## config.mk

```make
export PLATFORM = asap7
export DESIGN_NAME = mem_arbiter
export DESIGN_NICKNAME = d
export VERILOG_FILES = /design/src/rtl/mem_arbiter_pkg.sv /design/src/rtl/mem_arbiter_rr_arb2.sv /design/src/rtl/mem_arbiter.sv
export SDC_FILE = /design/constraint.sdc
export NUM_CORES = 1
export LEC_CHECK = 0
export BUFFER_PORTS_ARGS = -buffer_cell BUFx2_ASAP7_75t_R
export CAP_MARGIN = 20
export CORE_MARGIN = 1.2
export CORE_UTILIZATION = 50
export CORNER = BC
export CTS_CLUSTER_SIZE = 8
export DETAILED_ROUTE_END_ITERATION = 7
export PLACE_DENSITY_LB_ADDON = 0.12
export SLEW_MARGIN = 20
export SYNTH_ARGS = -nofsm -noshare
export SYNTH_HDL_FRONTEND = slang
export SYNTH_HIERARCHICAL = 1
export SYNTH_MINIMUM_KEEP_SIZE = 0
export SYNTH_SLANG_ARGS = --single-unit
```

## constraint.sdc

```tcl
# times in ps, capacitances in fF
create_clock -name clk -period 180 [get_ports clk]
set_clock_uncertainty 5 [all_clocks]
set_input_delay 0 -clock clk [delete_from_list [all_inputs] [get_ports clk]]
set_output_delay 0 -clock clk [all_outputs]
set_load 2 [all_outputs]
```

## src/rtl/mem_arbiter_pkg.sv

```systemverilog
// Shared definitions for the two-master memory arbiter: FSM states, grant IDs
// and the round-robin pick rule used by rr_arb2.
package mem_arbiter_pkg;

  typedef enum logic [1:0] {
    IDLE = 2'd0,
    ACC  = 2'd1,
    RD   = 2'd2
  } state_t;

  localparam logic GNT_CPU     = 1'b0;
  localparam logic GNT_DBG     = 1'b1;
  localparam int   NUM_MASTERS = 2;

  // On a tie the master that did not win last time goes first; a lone
  // requester always wins.
  function automatic logic rr_pick(input logic req0, input logic req1, input logic last);
    logic pick;
    if (req0 && req1) begin
      pick = ~last;
    end else if (req1) begin
      pick = GNT_DBG;
    end else begin
      pick = GNT_CPU;
    end
    return pick;
  endfunction

endpackage

```

## src/rtl/mem_arbiter_rr_arb2.sv

```systemverilog
// Two-way round-robin decision over a single last-grant bit; purely combinational.
module rr_arb2
  import mem_arbiter_pkg::*;
(
  input  logic req0,
  input  logic req1,
  input  logic last,
  output logic gnt
);

  assign gnt = rr_pick(req0, req1, last);

endmodule

```

## src/rtl/mem_arbiter.sv

```systemverilog
// Arbitrates a CPU and a debug master onto one single-port synchronous RAM.
// Each access runs IDLE -> ACC -> RD and finishes with a one-cycle ack pulse.
module mem_arbiter
  import mem_arbiter_pkg::*;
#(
  parameter int WIDTH     = 32,
  parameter int ADDR_SIZE = 16
) (
  input  logic                 clk,
  input  logic                 reset,
  input  logic                 cpu_req,
  input  logic                 cpu_wen,
  input  logic [ADDR_SIZE-1:0] cpu_addr,
  input  logic [WIDTH-1:0]     cpu_wdata,
  output logic                 cpu_ack,
  output logic [WIDTH-1:0]     cpu_rdata,
  input  logic                 dbg_req,
  input  logic                 dbg_wen,
  input  logic [ADDR_SIZE-1:0] dbg_addr,
  input  logic [WIDTH-1:0]     dbg_wdata,
  output logic                 dbg_ack,
  output logic [WIDTH-1:0]     dbg_rdata,
  output logic                 ram_cs,
  output logic                 ram_wen,
  output logic [ADDR_SIZE-1:0] ram_addr,
  output logic [WIDTH-1:0]     ram_din,
  input  logic [WIDTH-1:0]     ram_dout
);

  state_t                 state_reg, state_next;
  logic                   last_reg;
  logic                   win_reg;
  logic                   wen_reg;
  logic [ADDR_SIZE-1:0]   addr_reg;
  logic [WIDTH-1:0]       wdata_reg;
  logic                   gnt;
  logic                   grant_en;
  logic                   rd_done;
  logic                   any_ack;

  logic [NUM_MASTERS-1:0] ack_reg;
  logic [WIDTH-1:0]       rdata_reg [NUM_MASTERS];

  rr_arb2 u_rr_arb2 (
    .req0 (cpu_req),
    .req1 (dbg_req),
    .last (last_reg),
    .gnt  (gnt)
  );

  // An ack still on the wire blocks a new grant, giving the master a cycle to drop req.
  assign any_ack = |ack_reg;

  always_comb begin
    state_next = state_reg;
    grant_en   = 1'b0;
    rd_done    = 1'b0;
    ram_cs     = 1'b0;
    ram_wen    = 1'b0;
    case (state_reg)
      IDLE: begin
        if ((cpu_req || dbg_req) && !any_ack) begin
          grant_en   = 1'b1;
          state_next = ACC;
        end
      end
      ACC: begin
        ram_cs     = 1'b1;
        ram_wen    = wen_reg;
        state_next = RD;
      end
      RD: begin
        rd_done    = 1'b1;
        state_next = IDLE;
      end
      default: begin
        state_next = IDLE;
      end
    endcase
  end

  assign ram_addr = addr_reg;
  assign ram_din  = wdata_reg;

  always_ff @(posedge clk) begin
    if (reset) begin
      state_reg <= IDLE;
      last_reg  <= GNT_DBG;
      win_reg   <= GNT_CPU;
      wen_reg   <= 1'b0;
      addr_reg  <= '0;
      wdata_reg <= '0;
    end else begin
      state_reg <= state_next;
      if (grant_en) begin
        win_reg   <= gnt;
        last_reg  <= gnt;
        wen_reg   <= (gnt == GNT_DBG) ? dbg_wen   : cpu_wen;
        addr_reg  <= (gnt == GNT_DBG) ? dbg_addr  : cpu_addr;
        wdata_reg <= (gnt == GNT_DBG) ? dbg_wdata : cpu_wdata;
      end
    end
  end

  // Per-master completion: ack pulses for one cycle, rdata only moves on reads.
  generate
    for (genvar gi = 0; gi < NUM_MASTERS; gi++) begin : g_master
      always_ff @(posedge clk) begin
        if (reset) begin
          ack_reg[gi]   <= 1'b0;
          rdata_reg[gi] <= '0;
        end else begin
          ack_reg[gi] <= rd_done && (win_reg == 1'(gi));
          if (rd_done && (win_reg == 1'(gi)) && !wen_reg) begin
            rdata_reg[gi] <= ram_dout;
          end
        end
      end
    end
  endgenerate

  assign cpu_ack   = ack_reg[GNT_CPU];
  assign dbg_ack   = ack_reg[GNT_DBG];
  assign cpu_rdata = rdata_reg[GNT_CPU];
  assign dbg_rdata = rdata_reg[GNT_DBG];

endmodule

```

# Word-level counts from Yosys, hierarchy flattened
# Memory sizes are Yosys's and may differ from the RTL's.
# Cells that the tools add are included.
word_totals:
  ff_bits: 55
  ramBits: 64
  in_bits: 134
  output_inout_bits: 116
  wordCells: 49
  memories: 1
memory_table:
  columns: ["name", "words", "word_bits", "rd", "rd_ports_with_merged_regs", "wr", "line_no", "rtl"]
  rows:
  - ["rdata_reg", 2, 32, 2, 0, 2, "mem_arbiter.sv:42", "logic [WIDTH-1:0] rdata_reg [NUM_MASTERS];"]
op_classes:
  eq_ne: 3
  muxes: 22
  n_bitwise: 4
  n_reduce_logical: 11
ops:
  columns: ["operator", "n"]
  rows:
  - ["two-way mux 32 bit", 3]
  - ["two-way mux 1 bit", 16]
  - ["two-way mux 16 bit", 1]
  - ["logical AND 1 bit", 6]
  - ["one-hot mux 2 bit (2 select lines)", 1]
  - ["== test 2 x 1 -> 1 bit (second input constant)", 1]
  - ["== test 2 bit (second input constant)", 1]
  - ["zero test 1 bit", 2]
  - ["zero test 2 bit", 1]
  - ["two-way mux 2 bit", 1]
  - ["inequality test 2 bit (second input constant)", 1]
  - ["inverter 1 bit", 2]
  - ["OR 1 bit", 2]
  - ["OR reduction 2 bit", 1]
  - ["logical OR 1 bit", 1]

# Logic depth before layout (Yosys ltp)
# Gate-level depths: netlist of the first run.
logic_depth:
  word_depth: 8
  depth_mapped: 7
  depth_no_buf: 5

# Modules after synthesis
# Netlist of the first run, hierarchy kept.
by_module_without_submodules:
  columns: ["mod", "n_inst", "cells_each", "area_per_inst_um2"]
  rows:
  - ["mem_arbiter", 1, 643, 78.265]
  - ["rr_arb2", 1, 2, 0.175]

# Least setup slack after synthesis of the first run
# No wires, ideal clock.
synth_path:
  kind: "register -> register"
  startpoint: "register last_reg"
  endpoint: "register wdata_reg[14], in the netlist ram_din[14]"
  setup_ps: 10.1
  arrival_ps: 154.7
  required_time_ps: 164.9
  setup_slack_ps: 10.2
  path_stages_with_launch: 8
  path_buffers: 2
  synth_period_minus_slack_ps: 169.8
  path_cell_list: "DFFHQNx1 -> INVx1 -> AOI21x1 -> BUFx2 -> BUFx2 -> AND2x2 -> AO21x1 -> OA211x2"
synth_between:
  elab_chain_len: 3
synth_rtl:
  columns: ["element", "line_no", "rtl"]
  rows:
  - ["start, declared", "mem_arbiter.sv:31", "logic last_reg;"]
  - ["start signal, assigned", "mem_arbiter.sv:97", "last_reg <= gnt;"]
  - ["inverter 1 bit", "mem_arbiter_pkg.sv:20", "pick = ~last;"]
  - ["two-way mux 1 bit", "mem_arbiter_pkg.sv:19", "if (req0 && req1) begin"]
  - ["named net gnt", "mem_arbiter.sv:36", "logic gnt;"]
  - ["two-way mux 32 bit", "mem_arbiter.sv:100", "wdata_reg <= (gnt == GNT_DBG) ? dbg_wdata : cpu_wdata;"]
  - ["end signal, assigned", "mem_arbiter.sv:100", null]
  - ["end, declared", "mem_arbiter.sv:35", "logic [WIDTH-1:0] wdata_reg;"]
# The timed path passes the listed nets, and every way through them passes these cells.
# A chain may end at the register's enable or synchronous reset.

# Worst setup path in the final report of the first run
layout_path:
  startpoint: "register last_reg"
  endpoint: "register wdata_reg[28], in the netlist ram_din[28]"
# Same word-level chain as after synthesis.

==> flow_summary.json, run 1 <==
{
  "status": "finished, violations left",
  "violations": "hold timing, setup timing",
  "setup_viol": 1,
  "crit_path_end_kind": "flip-flop",
  "htree_levels": 4,
  "fin_tns_setup_ps": -1.27,
  "cpLargestDelayFamily": "compound AO/OA/AOI/OAI gates",
  "grt_overflow": 0,
  "fp-row-count": 45,
  "max_stage_delay_ps": 34,
  "slew_viol_final": 0,
  "holdCritPathClass": "primary input to flip-flop",
  "place_area_um2": 96.9,
  "synth_area_per_cell_um2": 0.122,
  "final.period_utilization_pct": 101,
  "crit_fanout": 40,
  "synth_cell_types": 21,
  "portBuffers": 249,
  "fmax_mhz": 5520,
  "synth_area_um2": 78.4,
  "largest_reg_flops": 64,
  "synth-seq-area-share_pct": 44.2,
  "fillers": 454,
  "crit_path_top_delay_cell": "DFFHQNx1",
  "syn-num-nets": 779,
  "rsz0062_at_grt": "true",
  "vias": 9434,
  "cts_sinks": 119,
  "die_h_um": 14.9,
  "grtUsageTotal_pct": 12.8,
  "die_area_um2": 223,
  "path_cells": "INVx1 > AOI21x1 > BUFx6f > AND2x2 > AO21x1 > BUFx2 > OA211x2",
  "synth_compound_area_share_pct": 28.2,
  "drive_above_1_share_pct": 68.4,
  "synth_comb_area_leader": "compound AO/OA/AOI/OAI gates",
  "drtIter0Drc": 207,
  "tightest_slew_ps": 133,
  "dpl.hpwl_um": 1430,
  "cts-buffers-inserted": 17,
  "cts_tree": "done",
  "arrival_ps": 232,
  "die_w_um": 14.9,
  "first_pass_iters": 4,
  "postSynthCellCount": 645,
  "synth_seq_cells": 119,
  "cts-root-buf": "BUFx4",
  "peakVddDrop_v": 0.00892,
  "yosys_warnings": 33,
  "nNetsFinal": 1444,
  "drc": 0,
  "clockBufferDepth": 2,
  "synth.largest_area_cell": "DFFHQNx1",
  "max_slew_margin_pct": 58.5,
  "start_util_pct": 51.8,
  "synth_xor_area_share_pct": 0,
  "final.setup.worst_slack_ps": -1.27,
  "cap_viol_max_count": 0,
  "ant_nets": 0,
  "crit_type": "flip-flop to flip-flop",
  "synthToLayoutAreaGrowth_pct": 70.9,
  "period_needed_ps": 181,
  "post-route-cell-area_um2": 134,
  "routed_wirelength_um": 3020,
  "p_per_area_mw_per_mm2": 23900,
  "synthAdderAreaFrac_pct": 0,
  "synth_top_area_share_pct": 44.2,
  "crit_required_ps": 231,
  "grt_pass1_wl_um": 3680,
  "finalHoldViolations": 21,
  "hold_ws_ps": -8.72,
  "grt_start_max_net_pins": 117,
  "clk_latency_ps": 60,
  "gp_congestion": 0.555,
  "clk_pin_slew_ps": 11,
  "first_global_vias": 7584,
  "design.core.area_um2": 152,
  "yosys.area_share.simple_pct": 14.6,
  "synth_area_leaders": "DFFHQNx1 44%, AND2x2 13%, AO21x1 11%, AO32x1 9.4%, OA211x2 7.3%",
  "crit_buf_inv": 3,
  "pin_count": 250,
  "diodes": 0,
  "viasPerCell": 6.68,
  "p_leak_nw": 86.7,
  "cp-start-kind": "flip-flop",
  "wire_per_inst_um": 2.14
}
-- metrics by stage --
step	cells	worst slack, ps	util (%)	power [mW]	hold slack, ps
final	1413	-1.27	88.4	3.21	-8.72
after floorplan	645	10.2	-	1.64	-3.02
after global placement	945	12.2	63.9	1.81	17.8
after global routing	1413	-2.37	88.4	3.27	-10.9
after CTS	1174	2.16	76.8	3.05	-35.1
after detailed placement	945	9.49	63.9	1.81	17.9
-- layer usage --
| layer | vias to the layer above | routed length (µm) | global-route usage [%] |
|---|---|---|---|
| M7 | - | 0 | 0 |
| M6 | 0 | 0 | 0 |
| M5 | 0 | 197 | 6.12 |
| M4 | 214 | 387 | 6.03 |
| M3 | 953 | 1580 | 26.7 |
| M2 | 4764 | 854 | 23.4 |
| M1 | 3503 | - | - |
-- cell type report --
type	count	area, µm²	share of cell area (%)
repair buffers	705	52.4	39.1
inverters	124	5.48	4.09
clock buffers	27	4.87	3.63
clock inverters	5	0.365	0.272
multi-input cells	343	33.6	25.1
well taps	90	2.62	1.96
flip-flops and latches	119	34.7	25.9
-- cell usage after synthesis --
master	number
AND3x1	4
AO22x1	1
BUFx2	49
OR2x2	1
OR5x1	2
INVx2	3
INVx1	121
BUFx3	6
NAND2x2	1
OR4x1	1
NAND3x1	1
DFFHQNx1	119
NAND2x1	1
AO21x1	101
AO32x1	63
OA211x2	49
AND2x2	113
NOR2x1	1
BUFx6f	4
AOI21x1	1
AND4x1	3
-- power breakdown --
part / switching, mW / leakage, nW / internal, mW
sequential: 0.0254 / 19.4 / 1.11
clock: 0.422 / 4.76 / 0.746
combinational: 0.384 / 62.6 / 0.516
-- cell families after synthesis --
logic type / Yosys count
flip-flops: 119
AND/OR/NAND/NOR: 128
AO/OA/AOI/OAI: 215
buffers and inverters: 183
-- repair_timing --
action | CTS | global route
setup endpoints to repair | 0 | 20
gates resized for setup | 0 | 5
endpoints found under the hold margin | 116 | 51
setup buffers | 0 | 1
hold buffers | 197 | 236
-- path summary, 6_finish.rpt --
| kind | slack (ps) | cells after the start | to | start |
|---|---|---|---|---|
| worst max-delay path | -1 | 7 | ram_din[28] | last_reg |
| worst max register to register | -1 | 7 | ram_din[28] | last_reg |
| worst min register to register | 40 | 1 | state_reg[1] | state_reg[1] |
| worst min-delay path | -9 | 5 | ram_addr[15] | cpu_addr[15] |
-- layout by cell type (no fill, tap or decap), drive strengths merged --
| cell type | Yosys | layout |
|---|---|---|
| BUF | 59 | 732 |
| INV | 124 | 129 |
| DFFHQN | 119 | 119 |
| AND2 | 113 | 113 |
| AO21 | 101 | 101 |
| AO32 | 63 | 63 |
| OA211 | 49 | 49 |
| AND3 | 4 | 4 |
| AND4 | 3 | 3 |
| OR5 | 2 | 2 |
| NAND2 | 2 | 2 |
| OR2 | 1 | 1 |
| NOR2 | 1 | 1 |
| AO22 | 1 | 1 |
| NAND3 | 1 | 1 |
| OR4 | 1 | 1 |
| AOI21 | 1 | 1 |
-- worst reg2reg max path: cells and delay by family, from the launching register on --
kind | cells | stage delay [ps]
buffers and inverters | 3 | 47
DFF | 1 | 34
AOI/OAI and AO/OA | 3 | 51
and+or+nand+nor | 1 | 39
No activity file was read; power rests on OpenSTA's default activity.
==> inputs of run 2 (changes only) <==
--- a/config.mk
+++ b/config.mk
@@ -13,6 +13,7 @@
 export CTS_CLUSTER_SIZE = 8
 export DETAILED_ROUTE_END_ITERATION = 7
 export PLACE_DENSITY_LB_ADDON = 0.12
+export RECOVER_POWER = 25
 export SLEW_MARGIN = 20
 export SYNTH_ARGS = -nofsm -noshare
 export SYNTH_HDL_FRONTEND = slang
==> run 2 against run 1 <==
Against the previous run: the run still ends with hold timing, setup timing unresolved; flip-flop and latch count is the same; critical endpoint unchanged; total power is essentially flat; die area did not move; register-to-register slack about the same; critical path type unchanged; first-iteration DRC count did not move; clock power barely moved; highest routed layer unchanged; via count decreased by 0.39%; fmax down 0.49%; critical path depth stayed put; worst setup slack lost 0.90 ps; global-route usage is the same; hold slack worse by 0.38 ps.
==> flow_summary.json, run 2 (synthesized netlist as in run 1, its figures left out) <==
{
  "period_needed_ps": 182,
  "portBuffers": 249,
  "reg2reg_from": "last_reg",
  "die_w_um": 14.9,
  "endpoint": "ram_din[28]",
  "drive_above_1_share_pct": 68.4,
  "grt_overflow": 0,
  "p_leak_nw": 86.7,
  "die_h_um": 14.9,
  "holdCritPathClass": "primary input to flip-flop",
  "fmax_mhz": 5490,
  "routed_wirelength_um": 3020,
  "rr_endpoint": "ram_din[28]",
  "hold_ws_ps": -9.10,
  "cts_sinks": 119,
  "cts-buffers-inserted": 17,
  "grt_pass1_wl_um": 3680,
  "peakVddDrop_v": 0.00894,
  "startpoint": "last_reg",
  "fin_tns_setup_ps": -2.17,
  "cap_viol_max_count": 0,
  "htree_levels": 4,
  "first_pass_iters": 4,
  "crit_fanout": 40,
  "slew_viol_final": 0,
  "drtIter0Drc": 207,
  "largest_reg_flops": 64,
  "diodes": 0,
  "ant_nets": 0,
  "cp-start-kind": "flip-flop",
  "dr_wl_m3_um": 1590,
  "grtUsageTotal_pct": 12.8,
  "die_area_um2": 223,
  "clockBufferDepth": 2,
  "most-common-layout-cells": "687 x BUFx2, 120 x INVx1, 119 x DFFHQNx1",
  "status": "finished, violations left",
  "rsz0062_at_grt": "true",
  "p_per_area_mw_per_mm2": 23900,
  "final_common_cell": "BUFx2",
  "vias": 9397,
  "crit_path_end_kind": "flip-flop",
  "dpl.hpwl_um": 1430,
  "nNetsFinal": 1444,
  "clk_latency_ps": 60,
  "wire_per_inst_um": 2.13,
  "tightest_slew_ps": 128,
  "max_slew_margin_pct": 60.1,
  "fillers": 453,
  "finalHoldViolations": 21,
  "viasPerCell": 6.65,
  "violations": "hold timing, setup timing",
  "crit_type": "flip-flop to flip-flop",
  "wl_m2_um": 830,
  "reg2reg_slack_ps": -2,
  "setup_viol": 1,
  "cts-root-buf": "BUFx4",
  "start_util_pct": 51.8,
  "pin_count": 250,
  "gp_congestion": 0.555,
  "design.core.area_um2": 152,
  "final.setup.worst_slack_ps": -2.17,
  "cts_tree": "done",
  "fp-row-count": 45,
  "clk_pin_slew_ps": 12,
  "multi_input_area_um2": 33.6,
  "place_ws_ps": 9.49,
  "wl_m4_um": 400,
  "drc": 0,
  "r2r_cells": 7,
  "placed_cells": 945,
  "stdcell_count": 1413,
  "synthToLayoutAreaGrowth_pct": 70.8,
  "crit_required_ps": 231,
  "final.period_utilization_pct": 101,
  "seq_area_um2": 34.7,
  "arrival_ps": 233,
  "grt_start_max_net_pins": 117,
  "first_global_vias": 7584
}
[run 2: cell types whose count changed in the layout (fill, tap and decap cells not counted)]
cell / change
BUFx2: +1
BUFx3: -1
[run 2: through the flow]
stage	area [µm²]	power (mW)	util, %
detailed placement	96.9	1.81	63.9
finish	134	3.21	88.4
CTS	116	3.05	76.8
global route	134	3.27	88.4
global placement	96.9	1.81	63.9
floorplan	78.4	1.64	-
[run 2: layout make-up]
type / instances / area share, %
Sequential cell: 119 / 25.9
Tap cell: 90 / 1.96
Clock inverter: 5 / 0.272
Timing Repair Buffer: 705 / 39.1
Clock buffer: 27 / 3.63
Inverter: 124 / 4.09
Multi-Input combinational cell: 343 / 25.1
[run 2: worst min path at each step]
stage	start	to	slack [ps]	cells after the start
6_report	cpu_addr[15]	ram_addr[15]	-9	5
4_1_cts	cpu_addr[6]	ram_addr[6]	-35	3
3_5_place_dp	reset	last_reg	18	2
2_1_floorplan	reset	last_reg	-3	1
3_3_place_gp	reset	last_reg	18	2
5_1_grt	cpu_addr[15]	ram_addr[15]	-11	5
[run 2: report_power, final]
part           switching, mW  total [mW]  leakage, nW  internal (mW)
sequential            0.0254        1.14         19.4           1.11
combinational          0.384       0.900         62.6          0.516
clock                  0.421        1.17         4.76          0.746
total                  0.831        3.21         86.7           2.37
[run 2: layer usage]
metal	up-vias	track usage, %	part of all wire, %
M6	0	0	0
M4	216	6.03	13
M2	4717	23.4	28
M7	-	0	0
M3	961	26.7	53
M5	0	6.12	6.6
M1	3503	-	-
[run 2: repair_timing]
item	in CTS	in global routing
setup endpoints to repair	0	20
setup buffers	0	1
gates resized for setup	0	5
endpoints found under the hold margin	116	51
hold buffers	197	236
[run 2: critical path, cell delays in order (launching register included)]
cell and delay (ps):
DFFHQNx1 34, INVx1 12, AOI21x1 14, BUFx6f 20
AND2x2 27, AO21x1 16, BUFx2 13, OA211x2 21
==> inputs of run 3 (changes only) <==
--- a/config.mk
+++ b/config.mk
@@ -7,6 +7,7 @@
 export LEC_CHECK = 0
 export BUFFER_PORTS_ARGS = -buffer_cell BUFx2_ASAP7_75t_R
 export CAP_MARGIN = 20
+export CORE_ASPECT_RATIO = 1.75
 export CORE_MARGIN = 1.2
 export CORE_UTILIZATION = 50
 export CORNER = BC
==> run 3 against run 2 <==
Against the previous run: the flow still finishes with violations (hold timing, setup timing); largest cell class unchanged; cell count increased by 2.8%; global-route usage shrank 0.14 points; sequential power hardly changed; total power rose by 5.1%; via count shrank 0.64%; critical path type unchanged; routed wire length is 0.90% higher; combinational power is 2% higher; first-iteration DRC count decreased by 34%; hold slack improved by 3.6 ps; critical path depth stayed put.
==> flow_summary.json, run 3 (synthesized netlist as in run 1, its figures left out) <==
{
  "sw_frac_of_total_pct": 25.8,
  "cts_tree": "done",
  "combPwrFrac_pct": 27.3,
  "portBuffers": 249,
  "crit_fanout": 40,
  "post-route-cell-area_um2": 136,
  "setup_viol": 22,
  "gp_congestion": 0.563,
  "p_per_area_mw_per_mm2": 24700,
  "total_power_mw": 3.37,
  "final_core_util_pct": 89.4,
  "ant_nets": 0,
  "p_sw_mw": 0.870,
  "violations": "hold timing, setup timing",
  "period_needed_ps": 188,
  "place_area_um2": 97.5,
  "clk_pin_slew_ps": 11,
  "grtUsagem4_pct": 5.85,
  "cts-root-buf": "BUFx4",
  "clk_latency_ps": 61,
  "fmax_mhz": 5330,
  "drtIter0Drc": 137,
  "status": "finished, violations left",
  "nNetsFinal": 1453,
  "vias": 9337,
  "p_seq_share_pct": 33.8,
  "pin_count": 250,
  "internal_power_mw": 2.50,
  "multi_input_area_um2": 33.6,
  "m2_usage_pct": 22.8,
  "first_pass_iters": 4,
  "grtUsagem3_pct": 27.1,
  "die_area_um2": 225,
  "final.setup.worst_slack_ps": -7.73,
  "diodes": 0,
  "tightest_slew_ps": 103,
  "first_global_vias": 7683,
  "cp-start-kind": "flip-flop",
  "htree_levels": 4,
  "grtUsageTotal_pct": 12.6,
  "grt_start_max_net_pins": 82,
  "fp-row-count": 60,
  "viasPerCell": 6.43,
  "busiest_layer": "M3",
  "final.period_utilization_pct": 104,
  "drive_above_1_share_pct": 68.6,
  "peakVddDrop_v": 0.00991,
  "holdCritPathClass": "primary input to flip-flop",
  "finalHoldViolations": 3,
  "drc": 0,
  "fillers": 477,
  "pwr-share-clk_pct": 38.9,
  "grt_pass1_wl_um": 3670,
  "cts_sinks": 119,
  "most-common-layout-cells": "697 x BUFx2, 121 x INVx1, 119 x DFFHQNx1",
  "arrival_ps": 239,
  "synthToLayoutAreaGrowth_pct": 73.5,
  "die_w_um": 11.9,
  "hold_ws_ps": -5.48,
  "start_util_pct": 51.5,
  "fin_tns_setup_ps": -69.0,
  "routed_wirelength_um": 3040,
  "cap_viol_max_count": 0,
  "max_slew_margin_pct": 67.7,
  "crit_path_end_kind": "flip-flop",
  "design.core.area_um2": 152,
  "largest_reg_flops": 64,
  "seq_area_um2": 34.7,
  "final_common_cell": "BUFx2",
  "die_h_um": 19.0,
  "crit_required_ps": 231,
  "cts-buffers-inserted": 17,
  "crit_type": "flip-flop to flip-flop",
  "dpl.hpwl_um": 1520,
  "wire_per_inst_um": 2.10,
  "slew_viol_final": 0,
  "p_leak_nw": 87.5,
  "grt_overflow": 0,
  "clockBufferDepth": 2
}
## run 3: worst paths after layout
path | startpoint | end | slack (ps) | cells after the start
max | last_reg | ram_din[18] | -8 | 7
min | cpu_wdata[27] | ram_din[27] | -5 | 5
max reg2reg | last_reg | ram_din[18] | -8 | 7
min reg2reg | rdata_reg[0][10] | rdata_reg[0][10] | 42 | 2
## run 3: cell type report
type / instances / area share [%]
Clock inverter: 7 / 0.418
Timing Repair Buffer: 714 / 38.9
Clock buffer: 25 / 3.94
Multi-Input combinational cell: 343 / 24.7
Sequential cell: 119 / 25.5
Inverter: 124 / 4.02
Tap cell: 120 / 2.57
## run 3: timing repair
item,CTS,global route
hold buffers,203,243
gates resized for setup,0,3
endpoints found under the hold margin,119,52
endpoints found under the setup margin,0,15
setup buffers,0,1
## run 3: power by group through the flow
stage | clock network (mW) | registers (mW) | logic [mW]
detailed placement | 0 | 1.16 | 0.649
CTS | 1.31 | 1.14 | 0.748
finish | 1.31 | 1.14 | 0.919
global placement | 0 | 1.16 | 0.641
global route | 1.34 | 1.14 | 0.946
floorplan | 0 | 1.16 | 0.477
## run 3: worst max-delay path, stage by stage (launching register included)
cell and delay [ps]:
DFFHQNx1 36, INVx1 10, AOI21x1 17, INVx1 14, BUFx6f 21, AO21x1 26, BUFx2 15, OA211x2 22
## run 3: metrics by stage
stage | setup slack, ps | instances
after floorplan | 10.2 | 645
after global placement | 15.7 | 973
after detailed placement | 12.7 | 973
after CTS | 1.82 | 1208
after global routing | -4.56 | 1452
final | -7.73 | 1452
## run 3: per-layer routing
layer	up-vias	routed length, µm	part of all wire (%)
M7	-	0	0
M6	0	0	0
M5	0	175	5.8
M2	4793	869	29
M3	844	1650	54
M1	3521	-	-
M4	179	351	12
